This design was run with modified .lib files in place of the original ASAP7 PDK's. Gate delays, capacitances and power were changed (see the excerpt below), so these are not the results of the original ASAP7. The PDK's .lef, .gds and wire RC files are unchanged.

==> src/rtl/apb_slave.sv <==
// APB completer with four 32-bit register slots (status, write-only, read-write, constant).
// Define APB_SLV_ERR_EN to drive p_slv_err on illegal accesses; otherwise p_slv_err is tied low.
module apb_slave #(
  parameter int unsigned WAIT_CYCLES = 0,
  parameter logic [31:0] FIXED_VAL   = 32'hA5A5_5A5A
) (
  input  logic        p_clk,
  input  logic        p_reset,
  input  logic        p_sel,
  input  logic        p_enable,
  input  logic        p_write,
  input  logic [1:0]  p_addr,
  input  logic [31:0] p_w_data,
  output logic        p_ready,
  output logic        p_slv_err,
  output logic [31:0] p_r_data
);

  typedef enum logic [1:0] {StIdle, StSetup, StAccess} state_e;

  localparam logic [3:0] LpWait = 4'(WAIT_CYCLES);

  state_e      r_state;
  logic [3:0]  r_wait_cnt;
  logic [31:0] r_reg_rw;
  logic [31:0] r_reg_wo;
  logic [31:0] r_wr_count;

  logic        w_access;
  logic        w_ready;
  logic        w_illegal;
  logic        w_wr_ok;
  logic [3:0]  w_wait_cnt;
  logic [31:0] w_rdata;
  logic        w_unused_wo;

  assign w_access   = p_sel && p_enable;
  // The count only means something inside ACCESS, so every fresh entry starts from zero.
  assign w_wait_cnt = (r_state == StAccess) ? r_wait_cnt : 4'd0;
  assign w_ready    = w_access && (w_wait_cnt == LpWait) && !p_reset;
  assign w_illegal  = p_write ? (p_addr == 2'b00 || p_addr == 2'b11) : (p_addr == 2'b01);
  assign w_wr_ok    = w_ready && p_write && !w_illegal;

  always_comb begin
    w_rdata = '0;
    if (w_ready && !p_write) begin
      case (p_addr)
        2'b00:   w_rdata = r_wr_count;
        2'b10:   w_rdata = r_reg_rw;
        2'b11:   w_rdata = FIXED_VAL;
        default: w_rdata = '0;
      endcase
    end
  end

  always_ff @(posedge p_clk) begin
    if (p_reset) begin
      r_state    <= StIdle;
      r_wait_cnt <= '0;
      r_reg_rw   <= '0;
      r_reg_wo   <= '0;
      r_wr_count <= '0;
    end else begin
      case (r_state)
        StIdle: begin
          if (w_access)   r_state <= StAccess;
          else if (p_sel) r_state <= StSetup;
        end
        StSetup: begin
          if (!p_sel)        r_state <= StIdle;
          else if (p_enable) r_state <= StAccess;
        end
        StAccess: begin
          if (!p_sel)         r_state <= StIdle;
          else if (!p_enable) r_state <= StSetup;
        end
        default: r_state <= StIdle;
      endcase
      r_wait_cnt <= (w_access && !w_ready) ? w_wait_cnt + 4'd1 : 4'd0;
      if (w_wr_ok) begin
        if (p_addr == 2'b10) r_reg_rw <= p_w_data;
        if (p_addr == 2'b01) r_reg_wo <= p_w_data;
        r_wr_count <= r_wr_count + 32'd1;
      end
    end
  end

  // Write-only slot has no read path on the bus.
  assign w_unused_wo = ^r_reg_wo;

  assign p_ready  = w_ready;
  assign p_r_data = w_rdata;
`ifdef APB_SLV_ERR_EN
  assign p_slv_err = w_ready && w_illegal;
`else
  assign p_slv_err = 1'b0;
`endif

endmodule

==> config.mk <==
export PLATFORM = asap7
export DESIGN_NAME = apb_slave
export DESIGN_NICKNAME = d
export VERILOG_FILES = /design/src/rtl/apb_slave.sv
export SDC_FILE = /design/constraint.sdc
export NUM_CORES = 1
export LEC_CHECK = 0
export ABC_AREA = 0
export BC_NLDM_LIB_FILES = /design/modified/asap7sc7p5t_AO_RVT_FF_nldm_211120.lib /design/modified/asap7sc7p5t_INVBUF_RVT_FF_nldm_220122.lib /design/modified/asap7sc7p5t_OA_RVT_FF_nldm_211120.lib /design/modified/asap7sc7p5t_SIMPLE_RVT_FF_nldm_211120.lib /design/modified/asap7sc7p5t_SEQ_RVT_FF_nldm_220123.lib
export BUFFER_PORTS_ARGS = -buffer_cell BUFx2_ASAP7_75t_R
export CAP_MARGIN = 20
export CORE_MARGIN = 1.2
export CORE_UTILIZATION = 30
export CORNER = BC
export DETAILED_ROUTE_END_ITERATION = 16
export GPL_TIMING_DRIVEN = 1
export REMOVE_ABC_BUFFERS = 1
export SLEW_MARGIN = 40
export SYNTH_ARGS = -nofsm -noshare
export SYNTH_HDL_FRONTEND = slang
export SYNTH_SLANG_ARGS = --single-unit
export TNS_END_PERCENT = 5
==> constraint.sdc <==
# times in ps, capacitances in fF
create_clock -name p_clk -period 315 [get_ports p_clk]
set_input_delay 0 -clock p_clk [delete_from_list [all_inputs] [get_ports p_clk]]
set_output_delay 0 -clock p_clk [all_outputs]
set_load 2 [all_outputs]
==> asap7_excerpts/config.mk <==
# Excerpt of asap7/config.mk
# The design's config.mk overrides what is set with ?=.
export DONT_USE_CELLS          = *x1p*_ASAP7* *xp*_ASAP7*
export DONT_USE_CELLS          += SDF* ICG*
export IO_PLACER_H             ?= M4
export IO_PLACER_V             ?= M5
export PLACE_DENSITY ?= 0.60
export MIN_ROUTING_LAYER       ?= M2
export MIN_CLK_ROUTING_LAYER   ?= M4
export MAX_ROUTING_LAYER       ?= M7
==> asap7_excerpts/tech.lef <==
# Excerpt of asap7/lef/asap7_tech_1x_201209.lef
LAYER M1
  TYPE ROUTING ;
  DIRECTION VERTICAL ;
  PITCH 0.036 ;
  WIDTH 0.018 ;
END M1
LAYER M2
  TYPE ROUTING ;
  DIRECTION HORIZONTAL ;
  WIDTH 0.018 ;
  PITCH 0.045 0.036 ;
END M2
LAYER M3
  TYPE ROUTING ;
  DIRECTION VERTICAL ;
  PITCH 0.036 ;
  WIDTH 0.018 ;
END M3
LAYER M4
  TYPE ROUTING ;
  DIRECTION HORIZONTAL ;
  PITCH 0.048 ;
  WIDTH 0.024 ;
END M4
LAYER M5
  TYPE ROUTING ;
  DIRECTION VERTICAL ;
  PITCH 0.048 ;
  WIDTH 0.024 ;
END M5
LAYER M6
  TYPE ROUTING ;
  DIRECTION HORIZONTAL ;
  PITCH 0.064 ;
  WIDTH 0.032 ;
END M6
LAYER M7
  TYPE ROUTING ;
  DIRECTION VERTICAL ;
  PITCH 0.064 ;
  WIDTH 0.032 ;
  TYPE ROUTING ;
  DIRECTION VERTICAL ;
END M7
# Excerpt of asap7/lef/asap7sc7p5t_28_R_1x_220121a.lef
SITE asap7sc7p5t
  CLASS CORE ;
  SIZE 0.054 BY 0.270 ;
END asap7sc7p5t
==> asap7_excerpts/setRC.tcl <==
# Excerpt of asap7/setRC.tcl
# kohm/um and fF/um, for estimates until the routed wires are extracted.
set_layer_rc -layer M2 -resistance 4.62311E-02 -capacitance 1.84542E-01
set_layer_rc -layer M3 -resistance 3.63251E-02 -capacitance 1.53955E-01
set_layer_rc -layer M4 -resistance 2.03083E-02 -capacitance 1.89434E-01
set_layer_rc -layer M5 -resistance 1.93005E-02 -capacitance 1.71593E-01
set_layer_rc -layer M6 -resistance 1.18619E-02 -capacitance 1.76146E-01
set_layer_rc -layer M7 -resistance 1.25311E-02 -capacitance 1.47030E-01
set_wire_rc -signal -resistance 3.23151E-02 -capacitance 1.73323E-01
set_wire_rc -clock -resistance 5.13971E-02 -capacitance 1.44549E-01
==> asap7_excerpts/modified/cells.lib <==
/* modified .lib: these are not the original PDK's values */
/* An excerpt, not the whole library; the values are the modified ones that the flow read. Cells:
   for some kinds of gate, the type with the most instances after synthesis (run 1). Some cells of
   the worst setup path after layout (run 1) are included. Delay tables are given for some arcs of
   that path, cut to the rows and columns near its slews and loads. Of an arc's conditions, only
   those that set its delay on the path are kept. The other tables are samples, cut to their first
   index points. Units and nominal conditions, the same in each file, are given once. Everything
   else is left out. */
/* /design/modified/asap7sc7p5t_AO_RVT_FF_nldm_211120.lib (modified) */
library (asap7sc7p5t_AO_RVT_FF_nldm_211120) {
  delay_model : table_lookup;
  capacitive_load_unit (1,ff);
  leakage_power_unit : "1pW";
  time_unit : "1ps";
  voltage_unit : "1V";
  input_threshold_pct_fall : 50;
  input_threshold_pct_rise : 50;
  nom_voltage : 0.77;
  output_threshold_pct_fall : 50;
  output_threshold_pct_rise : 50;
  slew_lower_threshold_pct_fall : 10;
  slew_lower_threshold_pct_rise : 10;
  slew_upper_threshold_pct_fall : 90;
  slew_upper_threshold_pct_rise : 90;
  lu_table_template (delay_template_7x7_x1) {
    variable_1 : input_net_transition;
    variable_2 : total_output_net_capacitance;
  }
  cell (AOI21x1_ASAP7_75t_R) {
    area : 0.11664;
    leakage_power () {
      value : 100.991;
    }
    pin (Y) {
      direction : output;
      function : "(!A1 * !B) + (!A2 * !B)";
      timing () {
        related_pin : "A1";
        timing_sense : negative_unate;
        timing_type : combinational;
        cell_rise (delay_template_7x7_x1) {
          index_1 ("5, 10");
          index_2 ("0.36, 0.72");
          values ( \
            "8.53444, 10.0162", \
            "9.87894, 11.5263" \
          );
        }
      }
    }
    pin (A1) {
      direction : input;
      capacitance : 1.10341;
    }
    pin (A2) {
      direction : input;
      capacitance : 0.969895;
    }
    pin (B) {
      direction : input;
      capacitance : 1.10504;
    }
  }
}
/* /design/modified/asap7sc7p5t_INVBUF_RVT_FF_nldm_220122.lib (modified) */
library (asap7sc7p5t_INVBUF_RVT_FF_nldm_211120) {
  lu_table_template (delay_template_7x7_x1) {
    variable_1 : input_net_transition;
    variable_2 : total_output_net_capacitance;
  }
  cell (BUFx2_ASAP7_75t_R) {
    area : 0.0729;
    leakage_power () {
      value : 126.119;
    }
    pin (Y) {
      direction : output;
      function : "A";
      timing () {
        related_pin : "A";
        timing_sense : positive_unate;
        timing_type : combinational;
        cell_rise (delay_template_7x7_x1) {
          index_1 ("5, 10, 20");
          index_2 ("1.44, 2.88, 5.76");
          values ( \
            "15.7846, 18.6293, 23.6737", \
            "17.6812, 20.5187, 25.5662", \
            "21.0425, 23.8622, 28.8969" \
          );
        }
      }
    }
    pin (A) {
      direction : input;
      capacitance : 0.652057;
    }
  }
  cell (INVx1_ASAP7_75t_R) {
    area : 0.04374;
    leakage_power () {
      value : 55.1214;
    }
    pin (Y) {
      direction : output;
      function : "!A";
      timing () {
        related_pin : "A";
        timing_sense : negative_unate;
        timing_type : combinational;
        cell_rise (delay_template_7x7_x1) {
          index_1 ("5, 10");
          index_2 ("0.72, 1.44, 2.88");
          values ( \
            "4.47881, 6.18182, 9.51658", \
            "5.75337, 7.632, 10.9517" \
          );
        }
      }
    }
    pin (A) {
      direction : input;
      capacitance : 0.731576;
    }
  }
}
/* /design/modified/asap7sc7p5t_OA_RVT_FF_nldm_211120.lib (modified) */
library (asap7sc7p5t_OA_RVT_FF_nldm_211120) {
  lu_table_template (delay_template_7x7_x1) {
    variable_1 : input_net_transition;
    variable_2 : total_output_net_capacitance;
  }
  power_lut_template (power_template_7x7_x1) {
    variable_1 : input_transition_time;
    variable_2 : total_output_net_capacitance;
  }
  cell (OA211x2_ASAP7_75t_R) {
    area : 0.11664;
    leakage_power () {
      value : 184.582;
    }
    pin (Y) {
      direction : output;
      function : "(A1 * B * C) + (A2 * B * C)";
      timing () {
        related_pin : "B";
        timing_sense : positive_unate;
        timing_type : combinational;
        when : "(A1 * !A2 * C)";
        cell_rise (delay_template_7x7_x1) {
          index_1 ("20, 40");
          index_2 ("1.44, 2.88");
          values ( \
            "21.52, 24.1922", \
            "24.6269, 27.3218" \
          );
        }
      }
      internal_power () {
        related_pin : "C";
        when : "(!A1 * A2 * B)";
        rise_power (power_template_7x7_x1) {
          index_1 ("5, 10");
          index_2 ("1.44, 2.88, 5.76");
          values ( \
            "0.326526, 0.335062, 0.3482", \
            "0.323498, 0.331745, 0.344997" \
          );
        }
      }
    }
    pin (A1) {
      direction : input;
      capacitance : 0.508696;
    }
    pin (A2) {
      direction : input;
      capacitance : 0.536194;
    }
    pin (B) {
      direction : input;
      capacitance : 0.410796;
    }
    pin (C) {
      direction : input;
      capacitance : 0.420425;
    }
  }
}
/* /design/modified/asap7sc7p5t_SIMPLE_RVT_FF_nldm_211120.lib (modified) */
library (asap7sc7p5t_SIMPLE_RVT_FF_nldm_250407) {
  lu_table_template (delay_template_7x7) {
    variable_1 : input_net_transition;
    variable_2 : total_output_net_capacitance;
  }
  power_lut_template (power_template_7x7) {
    variable_1 : input_transition_time;
    variable_2 : total_output_net_capacitance;
  }
  cell (AND3x1_ASAP7_75t_R) {
    area : 0.08748;
    cell_leakage_power : 66.4168;
    leakage_power () {
      value : 66.4168;
    }
    pin (Y) {
      direction : output;
      function : "(A * B * C)";
    }
    pin (A) {
      direction : input;
      capacitance : 0.783986;
    }
    pin (B) {
      direction : input;
      capacitance : 0.734936;
    }
    pin (C) {
      direction : input;
      capacitance : 0.7745;
    }
  }
  cell (AND4x2_ASAP7_75t_R) {
    area : 0.11664;
    pin (Y) {
      direction : output;
      function : "(A * B * C * D)";
      timing () {
        related_pin : "A";
        timing_sense : positive_unate;
        timing_type : combinational;
        cell_rise (delay_template_7x7) {
          index_1 ("20, 40");
          index_2 ("1.44, 2.88, 5.76");
          values ( \
            "23.7836, 26.5924, 31.1645", \
            "27.9497, 30.7996, 35.4073" \
          );
        }
      }
    }
    pin (A) {
      direction : input;
      capacitance : 0.788218;
    }
    pin (B) {
      direction : input;
      capacitance : 0.73637;
    }
    pin (C) {
      direction : input;
      capacitance : 0.73364;
    }
    pin (D) {
      direction : input;
      capacitance : 0.754918;
    }
  }
  cell (NAND2x1_ASAP7_75t_R) {
    area : 0.08748;
    cell_leakage_power : 113.916;
    leakage_power () {
      value : 113.916;
    }
    pin (Y) {
      direction : output;
      function : "(!A) + (!B)";
      timing () {
        related_pin : "B";
        timing_sense : negative_unate;
        timing_type : combinational;
        cell_rise (delay_template_7x7) {
          index_1 ("40, 80, 160, 320");
          index_2 ("0.72, 1.44");
          values ( \
            "14.1295, 18.0094", \
            "19.3446, 24.4534", \
            "27.4039, 33.9767", \
            "40.4408, 49.14" \
          );
        }
      }
      internal_power () {
        related_pin : "B";
        rise_power (power_template_7x7) {
          index_1 ("5, 10");
          index_2 ("0.72, 1.44");
          values ( \
            "0.33151, 0.362447", \
            "0.302356, 0.329198" \
          );
        }
      }
    }
    pin (A) {
      direction : input;
      capacitance : 1.04661;
    }
    pin (B) {
      direction : input;
      capacitance : 1.04813;
    }
  }
  cell (NOR2x1_ASAP7_75t_R) {
    area : 0.08748;
    cell_leakage_power : 49.084;
    leakage_power () {
      value : 49.084;
    }
    pin (Y) {
      direction : output;
      function : "(!A * !B)";
    }
    pin (A) {
      direction : input;
      capacitance : 1.19838;
    }
    pin (B) {
      direction : input;
      capacitance : 1.21461;
    }
  }
  cell (NOR3x2_ASAP7_75t_R) {
    area : 0.2916;
    pin (Y) {
      direction : output;
      function : "(!A * !B * !C)";
      timing () {
        related_pin : "C";
        timing_sense : negative_unate;
        timing_type : combinational;
        cell_fall (delay_template_7x7) {
          index_1 ("10, 20");
          index_2 ("1.44, 2.88, 5.76");
          values ( \
            "16.476, 19.3617, 24.8124", \
            "20.9054, 23.9799, 29.498" \
          );
        }
      }
    }
    pin (A) {
      direction : input;
      capacitance : 3.19052;
    }
    pin (B) {
      direction : input;
      capacitance : 3.11898;
    }
    pin (C) {
      direction : input;
      capacitance : 2.89507;
    }
  }
  cell (OR3x1_ASAP7_75t_R) {
    area : 0.08748;
    cell_leakage_power : 73.5348;
    leakage_power () {
      value : 73.5348;
    }
    pin (Y) {
      direction : output;
      function : "(A) + (B) + (C)";
    }
    pin (A) {
      direction : input;
      capacitance : 0.738675;
    }
    pin (B) {
      direction : input;
      capacitance : 0.692901;
    }
    pin (C) {
      direction : input;
      capacitance : 0.730283;
    }
  }
  cell (OR4x2_ASAP7_75t_R) {
    area : 0.11664;
    pin (Y) {
      direction : output;
      function : "(A) + (B) + (C) + (D)";
      timing () {
        related_pin : "C";
        timing_sense : positive_unate;
        timing_type : combinational;
        cell_fall (delay_template_7x7) {
          index_1 ("10, 20, 40");
          index_2 ("1.44, 2.88, 5.76");
          values ( \
            "34.9264, 38.4973, 44.2143", \
            "36.8115, 40.3809, 46.098", \
            "40.4925, 44.069, 49.7953" \
          );
        }
      }
    }
    pin (A) {
      direction : input;
      capacitance : 0.742357;
    }
    pin (B) {
      direction : input;
      capacitance : 0.693786;
    }
    pin (C) {
      direction : input;
      capacitance : 0.691202;
    }
    pin (D) {
      direction : input;
      capacitance : 0.711578;
    }
  }
  cell (TIELOx1_ASAP7_75t_R) {
    area : 0.04374;
    cell_leakage_power : 1.64235;
    leakage_power () {
      value : 1.64235;
    }
    pin (L) {
      direction : output;
      function : "0";
    }
  }
  cell (XOR2x2_ASAP7_75t_R) {
    area : 0.16038;
    cell_leakage_power : 160.874;
    leakage_power () {
      value : 160.874;
    }
    pin (Y) {
      direction : output;
      function : "(A * !B) + (!A * B)";
      timing () {
        related_pin : "A";
        timing_sense : non_unate;
        timing_type : combinational;
        cell_rise (delay_template_7x7) {
          index_1 ("5, 10");
          index_2 ("1.44, 2.88, 5.76");
          values ( \
            "25.818, 28.7075, 33.6262", \
            "27.458, 30.3521, 35.2698" \
          );
        }
      }
    }
    pin (A) {
      direction : input;
      capacitance : 1.29457;
    }
    pin (B) {
      direction : input;
      capacitance : 1.40626;
    }
  }
}
/* /design/modified/asap7sc7p5t_SEQ_RVT_FF_nldm_220123.lib (modified) */
library (asap7sc7p5t_SEQ_RVT_FF_nldm_220123) {
  lu_table_template (delay_template_7x7) {
    variable_1 : input_net_transition;
    variable_2 : total_output_net_capacitance;
  }
  power_lut_template (passive_power_template_7x1) {
    variable_1 : input_transition_time;
  }
  cell (DFFHQNx1_ASAP7_75t_R) {
    area : 0.2916;
    leakage_power () {
      value : 215.498;
    }
    pin (QN) {
      direction : output;
      function : "IQN";
      timing () {
        related_pin : "CLK";
        timing_sense : non_unate;
        timing_type : rising_edge;
        cell_rise (delay_template_7x7) {
          index_1 ("5, 10, 20, 40");
          index_2 ("1.44, 2.88");
          values ( \
            "53.0333, 60.822", \
            "55.2256, 63.0232", \
            "58.9517, 66.7391", \
            "64.2598, 72.0444" \
          );
        }
      }
    }
    pin (CLK) {
      direction : input;
      capacitance : 0.459369;
      internal_power () {
        when : "(!D * !QN)";
        fall_power (passive_power_template_7x1) {
          index_1 ("5, 10");
          values ( \
            "0.715339, 0.709565" \
          );
        }
      }
    }
    pin (D) {
      direction : input;
      capacitance : 0.546788;
    }
    ff (IQN,IQNN) {
      clocked_on : "CLK";
      next_state : "!D";
    }
  }
}
# results with the modified .lib
# == Word-level counts from Yosys, hierarchy flattened ==
# Index checks and enable logic that the tools add are counted.
# word_totals
regBits,70
in_bits,39
wordCells,44
# op_classes
addsub,2
n_eq_ne,8
muxes,11
bitwise_logic,1
reduce_logical,18
# op_table
cell,n
$pmux W32 S3,1
$add A32 B1 Y32 const B,1
$mux W32,1
$mux W2,6
$ne A3 B3 Y1 const B,3
$logic_and A1 B1 Y1,7
$eq A2 B2 Y1 const B,3
$pmux W2 S3,1
$add A4 B1 Y4 const B,1
$eq A2 B1 Y1 const B,2
$logic_not A1 Y1,4
$logic_not A2 Y1,2
$logic_not A4 Y1,1
$mux W4,1
$reduce_and A3 Y1,1
$reduce_and A2 Y1,1
$reduce_or A2 Y1,1
$logic_or A1 B1 Y1,1
$mux W1,1
$not A1 Y1,1

# == Logic depth before layout (Yosys ltp) ==
# Gate-level depths: netlist (run 1).
# logic_depth
ltp_word,9
ltp_mapped,7
depth_no_buf,5

# == Worst setup path after synthesis (run 1) ==
# OpenSTA, ideal clock, no wires.
# synth_path
path_kind,reg2reg
startpoint,register r_wr_count[1]
endpoint,register r_wr_count[11]
t_arrival_ps,256.6
t_required_ps,293.7
path_slack_ps,37.1
stages_incl_launch_ff,7
path_buffers,1
period_less_slack_ps,277.9
cell_sequence,DFFHQNx1 > OR5x1 > OR4x1 > OR3x1 > BUFx3 > XOR2x2 > AND2x2
# synth_via
elab_chain_len,1
# synth_lines
item,line_no,source
from (decl),27,logic [31:0] r_wr_count;
from (signal assigned),83,r_wr_count <= r_wr_count + 32'd1;
$add A32 B1 Y32,83,
# No other way between the ends.
# A chain may end at the register's enable or synchronous reset.

# == Worst setup path in the final report (run 1) ==
# layout_path
startpoint,register r_wait_cnt[3]
endpoint,register r_reg_rw[20]
# layout_via
elab_chain_len,7
# layout_lines
item,line_no,source
from (decl),24,logic [3:0] r_wait_cnt;
from (signal assigned),79,r_wait_cnt <= (w_access && !w_ready) ? w_wait_cnt + 4'd1 : 4'd0;
$mux W4,39,assign w_wait_cnt = (r_state == StAccess) ? r_wait_cnt : 4'd0;
$logic_not A4 Y1,40,assign w_ready = w_access && (w_wait_cnt == LpWait) && !p_reset;
$logic_and A1 B1 Y1 (2 in a row),40,
$logic_and A1 B1 Y1 (2 in a row),42,assign w_wr_ok = w_ready && p_write && !w_illegal;
$reduce_and A2 Y1 (no line),--,
to (signal assigned),81,if (p_addr == 2'b10) r_reg_rw <= p_w_data;
to (decl),25,logic [31:0] r_reg_rw;
# No other way between the ends.

# == Use of the excerpt's cells after synthesis (run 1) ==
# synth_cell_usage
lib_cell,n,total_area_um2
DFFHQNx1,70,20.412
NAND2x1,53,4.636
OA211x2,50,5.832
OR3x1,48,4.199
INVx1,31,1.356
AOI21x1,21,2.449
BUFx2,21,1.531
AND3x1,14,1.225
XOR2x2,7,1.123
NOR2x1,5,0.437
NOR3x2,1,0.292
AND4x2,1,0.117
TIELOx1,1,0.044
other types (17),118,12.728
total,441,56.381

# == Cell delays on the worst setup path of the routed design (run 1) ==
# With extracted wires. A load is pins plus wire; the timer also models wire resistance, so a delay can differ from the table's value at that load.
# layout_launch
path_kind,reg2reg
launch_clk_at_ps,58.0
# layout_path_arcs
lib_cell,pins,edge_in_out,wire_delay_in_ps,in_slew_ps,fanout,load_fF,cell_delay_ps
DFFHQNx1,CLK -> QN,rise -> rise,0.0,17.7,2,2.46,63.5
AND4x2,A -> Y,rise -> rise,0.2,33.8,2,3.63,30.6
NOR3x2,C -> Y,rise -> fall,0.3,16.7,2,1.73,20.0
BUFx3,A -> Y,fall -> fall,0.1,26.0,16,12.38,32.6
OR4x2,C -> Y,fall -> fall,3.8,34.0,3,4.08,45.0
BUFx6f,A -> Y,fall -> fall,0.7,22.8,39,36.63,28.5
NAND2x1,B -> Y,fall -> rise,25.1,87.6,1,0.63,19.4
OA211x2,B -> Y,rise -> rise,0.1,21.1,1,0.75,20.4
BUFx2,A -> Y,rise -> rise,0.1,9.3,1,0.82,16.2
# layout_capture
t_arrival_ps,364.6
t_required_ps,365.0
path_slack_ps,0.4

# results with the modified .lib
==> reports/results.ini, run 1 <==
[logic_synthesis]
yosysWarnings=1
netlist_area_um2=56.38
synthFlopType=DFFHQNx1
synthArstFlopShare=0
yosysUniqueCellTypes=30
yosysMostFrequentCell=DFFHQNx1
synth_top_area_cell=DFFHQNx1
synth_commonest_cells=DFFHQNx1, NAND2x1, OA211x2
synth_seq_area_share=0.3620
synth_area_leaders=DFFHQNx1, OA211x2, NAND2x1
avgSynthCellArea_um2=0.1278
netlist_instances=441
synth_top_area_frac=0.3620
ys_ff_latch=70

[final_layout]
drive_above_1_share=0.5198
area_growth_syn_to_layout_pct=34.08
final_util=0.4099
fin_area_um2=75.60
diodes=0
nets=693

[global_routing]
grt_util_all_layers=0.06416
grt_pass1_vias=4717
grt_max_degree=41
grt_pass1_wl_mm=2.201
gr-total-overflow=0

[timing]
rsz0062_at_grt=false
tightestPinTransition_ps=114.6
fin_crit_sh=0.9987
fmax_mhz=3179
slew_viol_final=0
timing_hold_violations_final=0
slew_headroom=0.6418
finalClockSkew_ps=3.129
fin_crit_ps=314.6
setup_viol=0

[clocking]
cts_num_sinks=70
cts_buffers=9
cts_tree=built
htree_levels=3
worstSkewPairLatency_ps=59
clock_path_buffers=2
root_buffer=BUFx4
clk_pin_slew_ps=19

[setup_path]
crit_arrival_ps=365
cp_data_required_time_ps=365
cp-end-kind=register
crit_type=register to register
worst-r2r-cell-count=8
r2r_start=r_wait_cnt[3]$_SDFF_PP0_
worstPathMaxFanout=39
rrSetupSlack_ps=0.4
regToRegEndpoint=r_reg_rw[20]$_SDFFE_PP0P_
start_kind=register

[power]
combPwrFrac=0.135
p_per_area_nw_per_um2=8571
peakVddDrop_mv=2.048
intPower_w=0.0005026
p_leak_nw=67.25
pwr-share-seq=0.510
p_sw_w=0.0001453
p_clk_frac=0.355
swShare=0.2243

[floorplanning]
fp.dieArea_um2=259.5
start_util=0.3057
die-width_um=16.11
die_h_um=16.11
fp-row-count=50
core_um2=184.4
ios=73

[run_status]
run_status=completed

[detailed_routing]
vias_per_cell=6.577
wire_per_inst_um=1.793
drtIter0Drc=137
drc=0
wl_m2_um=529
dr.pass1.iters=4
wl_mm=1.359
drtAntennaViolNets=0
wl_m3_um=680
m4_length_um=87
via_count=4985

[placed_design]
dpl-instance-area_um2=63.39
port_buffers=71
place_hpwl_um=917.1
gp_congestion=0.5653

[min_path]
worstHoldStart=p_reset
worstHoldEndpoint=r_wr_count[29]$_SDFFE_PP0P_
min_path_type=primary input to register
holdPathStages=5

[run]
cap_viol_max_count=0

-- worst max-delay path, cell delays in order, from the launching register on --
cell and delay [ps]:
DFFHQNx1 64, AND4x2 31, NOR3x2 20, BUFx3 33, OR4x2 45, BUFx6f 29, NAND2x1 19, OA211x2 20
BUFx2 16
-- cells by family (layout without fill, tap and decap cells) --
family,after synthesis,after routing,synth area share
simple gates,184,184,0.3080
buf+inv,63,280,0.07396
compound gates,109,109,0.2152
flops,70,70,0.3620
other cells,1,1,0.0007758
xor+xnor,14,14,0.04008
-- registers in the layout, summed over array words and instances, names as in the netlist --
| register | count |
|---|---|
| r_wr_count | 32 |
| r_wait_cnt | 4 |
| r_reg_rw | 32 |
| r_state | 2 |
-- layout by cell type (no fill, tap or decap) --
| master | synthesis | layout |
|---|---|---|
| AND4x2 | 1 | 1 |
| NOR2x1 | 5 | 5 |
| OR5x1 | 15 | 15 |
| BUFx3 | 5 | 20 |
| OR4x2 | 0 | 1 |
| DFFHQNx1 | 70 | 70 |
| NAND2x1 | 53 | 53 |
| OR3x1 | 48 | 48 |
| XOR2x2 | 7 | 7 |
| BUFx5 | 0 | 4 |
| AND4x1 | 3 | 3 |
| AND3x2 | 2 | 2 |
| NOR3x2 | 1 | 1 |
| AOI21x1 | 21 | 21 |
| BUFx2 | 21 | 213 |
| OAI21x1 | 15 | 15 |
| OA211x2 | 50 | 50 |
| NOR3x1 | 2 | 2 |
| OA21x2 | 6 | 6 |
| INVx1 | 31 | 31 |
| TIELOx1 | 1 | 1 |
| AND2x2 | 12 | 12 |
| BUFx4 | 0 | 9 |
| NOR2x2 | 1 | 1 |
| OR4x1 | 20 | 19 |
| XNOR2x2 | 6 | 6 |
| XNOR2x1 | 1 | 1 |
| OR2x2 | 6 | 6 |
| AND5x1 | 1 | 1 |
| AO21x1 | 17 | 17 |
| BUFx6f | 5 | 3 |
| AND3x1 | 14 | 14 |
-- area by class of cell --
type	instances	area (um^2)
fill	903	108.8
multi-input combinational	307	31.77
sequential	70	20.41
timing repair buffer	234	17.57
tap	100	2.916
clock buffer	15	1.531
inverter	31	1.356
tie	1	0.04374
-- per-stage QoR --
step	instances	total power, W	setup TNS [ps]	setup WS, ps	hold slack, ps
floorplan	409	0.0003708	-2043	-63.86	-7.497
global placement	599	0.0003966	0	25.16	14.70
detailed placement	599	0.0003970	0	21.89	14.52
CTS	740	0.0006450	0	2.612	-1.647
global route	758	0.0006649	0	0.2517	0.9440
finish	758	0.0006480	0	0.3993	2.773
-- power groups by stage --
stage	clock, W	sequential [W]	combinational [W]
after floorplan	0	0.000343	0.0000274
after global placement	0	0.000343	0.0000533
after detailed placement	0	0.000343	0.0000536
after CTS	0.000232	0.000331	0.0000819
after global routing	0.000243	0.000330	0.0000913
final	0.000230	0.000331	0.0000872
-- metal layers --
metal | vias up | part of all wire | GRT usage
M3 | 224 | 0.50 | 0.1310
M4 | 63 | 0.064 | 0.01629
M7 | - | 0 | 0
M2 | 2692 | 0.39 | 0.1380
M5 | 0 | 0.046 | 0.02674
M6 | 0 | 0 | 0
M1 | 2006 | - | -
-- worst max-delay path by stage --
stage                        startpoint                     endpoint  slack, ps  cells past startpoint
2_1_floorplan  r_wait_cnt[0]$_SDFF_PP0_     r_reg_rw[0]$_SDFFE_PP0P_        -64                      5
6_report       r_wait_cnt[3]$_SDFF_PP0_    r_reg_rw[20]$_SDFFE_PP0P_        0.4                      8
3_3_place_gp   r_wait_cnt[1]$_SDFF_PP0_  r_wr_count[18]$_SDFFE_PP0P_         25                      5
3_5_place_dp   r_wait_cnt[1]$_SDFF_PP0_  r_wr_count[16]$_SDFFE_PP0P_         22                      5
5_1_grt        r_wait_cnt[2]$_SDFF_PP0_                 p_r_data[14]        0.3                      6
4_1_cts        r_wait_cnt[2]$_SDFF_PP0_                 p_r_data[28]          3                      6
-- timing repair --
action | 4_1_cts | 5_1_grt
resized for setup | 3 | 0
endpoints found under the hold margin | 46 | 16
setup buffers | 2 | 2
cloned | 0 | 0
hold buffers | 124 | 16
pin swaps | 1 | 0
setup endpoints to repair | 32 | 30
(Power assumes the default switching activity.)
==> run 2, diff against run 1 <==
Settings changed: SETUP_SLACK_MARGIN set to 10.0.
Clock period 315 ps to 335 ps, I/O delays scaled along.
# results with the modified .lib
==> run 2 against run 1 <==
- worst setup slack gained 16 ps
- clock skew is 1.2 ps higher
- core utilization is 0.25 points lower
- via count down 1.1%
- sequential power fell by 6.3%
- first-iteration DRC count shrank 35%
- critical endpoint is now p_r_data[12]
==> reports/results.ini, run 2 (synthesized netlist as in run 1, its figures left out) <==
[setup_path]
r2r_start=r_wait_cnt[2]$_SDFF_PP0_
slowest_stage=DFFHQNx1
crit_type=register to output port
cp_num_buf_inv=2
cp_data_required_time_ps=335
start_kind=register
max_stage_delay_ps=69
rrSetupSlack_ps=17
cp-end-kind=output port
worstPathMaxFanout=11
path_cells=AND4x2 -> NOR3x2 -> OR5x1 -> BUFx3 -> AOI21x1 -> BUFx2
regToRegEndpoint=r_wr_count[30]$_SDFFE_PP0P_
cpLargestDelayFamily=simple AND/OR/NAND/NOR gates
crit_arrival_ps=318
worst-r2r-cell-count=7

[min_path]
holdPathStages=6
min_path_type=primary input to register
worstHoldEndpoint=r_state[0]$_SDFFE_PP0P_
worstHoldStart=p_enable

[timing]
slew_headroom=0.6026
tightestPinTransition_ps=127.2
setup_viol=0
fmax_mhz=3140
rsz0062_at_grt=true
fin_crit_sh=0.9506
slew_viol_final=0
timing_hold_violations_final=0
finalClockSkew_ps=4.301
setup_ws_ps=16.54
fin_crit_ps=318.5
timing.hold.ws_ps=0.9021

[final_layout]
final_util=0.4074
num-fill-cells=903
mostFrequentLayoutCells=BUFx2, DFFHQNx1, NAND2x1
nets=688
reg_top3=r_reg_rw x32, r_wr_count x32, r_wait_cnt x4
regArea_um2=20.41
diodes=0
mostFrequentLayoutCell=BUFx2
drive_above_1_share=0.5168
multi_input_area_um2=31.77
area_growth_syn_to_layout_pct=33.26

[detailed_routing]
wl_mm=1.375
drtIter0Drc=89
wire_per_inst_um=1.824
drtAntennaViolNets=0
m4_length_um=86
wl_m3_um=716
dr.pass1.iters=4
vias_per_cell=6.538
via_count=4930
wl_m2_um=522
drc=0

[clocking]
clock_path_buffers=2
cts_num_sinks=70
htree_levels=3
cts_tree=built
cts_resized=0
worstSkewPairLatency_ps=59
cts_buffers=9
root_buffer=BUFx4
clk_pin_slew_ps=21

[global_routing]
gr-total-overflow=0
grt_max_degree=61
grt_pass1_wl_mm=2.179
grt_pass1_vias=4763
grt_util_all_layers=0.06303

[floorplanning]
start_util=0.3057
fp.dieArea_um2=259.5
core_um2=184.4
die-width_um=16.11
fp-row-count=50
ios=73
die_h_um=16.11

[placed_design]
port_buffers=71
gp_congestion=0.5405
place_hpwl_um=926.4
preCtsSetupSlack_ps=39.79

[power]
peakVddDrop_mv=2.006
combPwrFrac=0.134
p_per_area_nw_per_um2=8089
pwr-share-seq=0.511
p_leak_nw=66.13
intPower_w=0.0004611
p_sw_w=0.0001466
p_clk_frac=0.356
p_total_w=0.0006078
swShare=0.2412

[run_status]
run_status=completed

[run]
cap_viol_max_count=0

[run 2: cell count changes in the layout (fill, tap and decap cells not counted), sizes merged]
cell  previous run  this run
INV             31        35
BUF            249       241
[run 2: worst max path at each step]
stage	start	to	slack (ps)	depth (start not counted)
finish	r_wait_cnt[2]$_SDFF_PP0_	p_r_data[12]	17	6
global route	r_wait_cnt[2]$_SDFF_PP0_	p_r_data[16]	7	6
CTS	r_wait_cnt[1]$_SDFF_PP0_	p_r_data[12]	13	6
global placement	r_wr_count[4]$_SDFFE_PP0P_	r_wr_count[11]$_SDFFE_PP0P_	42	5
detailed placement	r_wait_cnt[1]$_SDFF_PP0_	r_reg_rw[14]$_SDFFE_PP0P_	40	6
floorplan	r_wait_cnt[0]$_SDFF_PP0_	r_reg_rw[0]$_SDFFE_PP0P_	-44	5
[run 2: worst register-to-register path, stage by stage (launching register included)]
cell      delay [ps]
DFFHQNx1          69
AND4x2            30
NOR3x2            21
BUFx3             34
OR5x1             80
OR3x1             42
AOI21x1           13
BUFx2             20
[run 2: stage by stage]
step                cell area [um^2]  instances  TNS, ps
CTS                            73.80        736        0
global route                   75.13        754        0
global placement               62.96        594        0
finish                         75.13        754        0
floorplan                      53.57        409    -1403
detailed placement             62.96        594        0
[run 2: cell type report]
cell class                      count  area share
Multi-Input combinational cell    307      0.4229
Clock inverter                      4    0.003881
Tap cell                          100     0.03881
Clock buffer                       12     0.01688
Timing Repair Buffer              229      0.2272
Inverter                           31     0.01805
Sequential cell                    70      0.2717
Tie cell                            1   0.0005822
[run 2: metal layers]
metal | track usage | share of wire
M3 | 0.1367 | 0.52
M4 | 0.01809 | 0.063
M5 | 0.02114 | 0.036
M2 | 0.1287 | 0.38
M6 | 0 | 0
M7 | 0 | 0
[run 2: power groups by stage]
stage	clock (W)	combinational (W)	sequential, W
global placement	0	0.0000495	0.000323
CTS	0.000218	0.0000762	0.000310
global route	0.000228	0.0000848	0.000310
floorplan	0	0.0000257	0.000323
finish	0.000216	0.0000813	0.000310
detailed placement	0	0.0000498	0.000323
[run 2: timing repair]
item,4_1_cts,5_1_grt
setup buffers,3,1
pin swaps,0,0
endpoints found under the hold margin,46,17
hold buffers,123,17
setup endpoints to repair,32,29
==> run 3, diff against run 2 <==
Settings changed: REMOVE_ABC_BUFFERS 1 to unset.
# results with the modified .lib
==> run 3 against run 2 <==
- critical path depth unchanged
- hold slack better by 5.4 ps
- first-iteration DRC count up 140%
- critical endpoint is now p_r_data[23]
- largest cell class unchanged
==> reports/results.ini, run 3 (synthesized netlist as in run 1, its figures left out) <==
[clocking]
cts_buffers=9
htree_levels=3
cts_tree=built
worstSkewPairLatency_ps=60
root_buffer=BUFx4
clk_pin_slew_ps=19
cts_num_sinks=70
clock_path_buffers=2

[setup_path]
start_kind=register
cp-end-kind=output port
slowest_stage=DFFHQNx1
path_cells=AND4x2 -> NOR3x2 -> OR5x2 -> BUFx12f -> AOI21x1 -> BUFx2
crit_arrival_ps=318
worstPathMaxFanout=16
crit_type=register to output port
cp_data_required_time_ps=335
rrSetupSlack_ps=27
max_stage_delay_ps=65

[global_routing]
grt_max_degree=61
grt_pass1_vias=4583
grt_pass1_wl_mm=2.189
grt_util_all_layers=0.06387
gr-total-overflow=0

[power]
pwr-share-seq=0.528
p_sw_w=0.0001445
p_clk_frac=0.333
peakVddDrop_mv=2.098
swShare=0.2456
combPwrFrac=0.140
p_total_w=0.0005885
p_per_area_nw_per_um2=7830
intPower_w=0.0004439
p_leak_nw=66.26

[placed_design]
port_buffers=71
preCtsSetupSlack_ps=35.43
gp_congestion=0.5524
dpl-instance-area_um2=62.69
place_hpwl_um=918.9

[final_layout]
regArea_um2=20.43
num-fill-cells=899
mostFrequentLayoutCell=BUFx2
fin_area_um2=75.16
nets=688
mostFrequentLayoutCells=BUFx2, DFFHQNx1, NAND2x1
drive_above_1_share=0.5199
area_growth_syn_to_layout_pct=33.31
multi_input_area_um2=31.93
reg_top3=r_reg_rw x32, r_wr_count x32, r_wait_cnt x4
diodes=0

[timing]
rsz0062_at_grt=false
fin_crit_sh=0.9506
fin_tns_setup_ps=0
fmax_mhz=3140
timing_hold_violations_final=0
finalClockSkew_ps=4.125
tightestPinTransition_ps=135.8
slew_headroom=0.5755
slew_viol_final=0
fin_crit_ps=318.5
setup_viol=0
setup_ws_ps=16.54

[detailed_routing]
vias_per_cell=6.656
drc=0
wl_m3_um=696
drtAntennaViolNets=0
via_count=5019
wl_m2_um=533
drtIter0Drc=214
wire_per_inst_um=1.851
wl_mm=1.396
m4_length_um=92
dr.pass1.iters=4

[run_status]
run_status=completed

[logic_synthesis]
syn-num-nets=480

[floorplanning]
start_util=0.3057
die-width_um=16.11
fp-row-count=50
core_um2=184.4
die_h_um=16.11
ios=73
fp.dieArea_um2=259.5

[min_path]
min_path_type=primary input to register

[run]
cap_viol_max_count=0

run 3: cell count changes in the layout (fill, tap and decap cells not counted), sizes merged:
cell / previous run / this run
NOR2: 6 / 7
BUF: 241 / 240
run 3: power groups by stage:
stage / clock network, W / logic [W] / registers, W
final: 0.000196 / 0.0000823 / 0.000311
after global routing: 0.000207 / 0.0000858 / 0.000310
after CTS: 0.000196 / 0.0000758 / 0.000311
after detailed placement: 0 / 0.0000495 / 0.000323
after global placement: 0 / 0.0000491 / 0.000323
after floorplan: 0 / 0.0000347 / 0.000323
run 3: path summary, 6_finish.rpt:
path / from / endpoint / depth (start not counted)
setup reg to reg: r_wait_cnt[2]$_SDFF_PP0_ / r_reg_rw[20]$_SDFFE_PP0P_ / 8
hold / removal: p_reset / r_wr_count[0]$_SDFFE_PP0P_ / 6
setup / recovery: r_wait_cnt[2]$_SDFF_PP0_ / p_r_data[23] / 6
hold reg to reg: r_wr_count[30]$_SDFFE_PP0P_ / r_wr_count[30]$_SDFFE_PP0P_ / 3
run 3: metal layers:
metal  vias up  global-route usage  part of all wire
M3         268              0.1305              0.50
M1        1998                   -                 -
M2        2685              0.1372              0.38
M5           0             0.02565             0.052
M4          68             0.01734             0.066
M6           0                   0                 0
M7           -                   0                 0
run 3: worst max-delay path, delay by kind of cell, from the launching register on:
| family | cells | cell delay, ps |
|---|---|---|
| AOI/OAI and AO/OA | 1 | 22 |
| buffers and inverters | 2 | 53 |
| DFF | 1 | 65 |
| and+or+nand+nor | 3 | 109 |
run 3: stage by stage:
step	hold slack [ps]	std cells	utilization
4_1_cts	-2.374	732	0.3975
5_1_grt	5.869	754	0.4075
3_5_place_dp	13.66	591	0.3399
2_1_floorplan	-5.648	441	-
3_3_place_gp	13.63	591	0.3399
6_report	6.261	754	0.4075
run 3: cell type report:
class,count,area share
flip-flops and latches,70,0.2718
repair buffers,228,0.2274
tie cells,1,0.0005820
well taps,100,0.03880
clock inverters,4,0.003492
multi-input cells,308,0.4248
inverters,31,0.01804
clock buffers,12,0.01513
run 3: repair_timing:
| item | in CTS | in global routing |
|---|---|---|
| hold buffers | 123 | 18 |
| hold endpoints to repair | 46 | 18 |
| setup endpoints to repair | 32 | 28 |
| cloned | 0 | 1 |
| resized for setup | 4 | 3 |
| setup buffers | 2 | 3 |
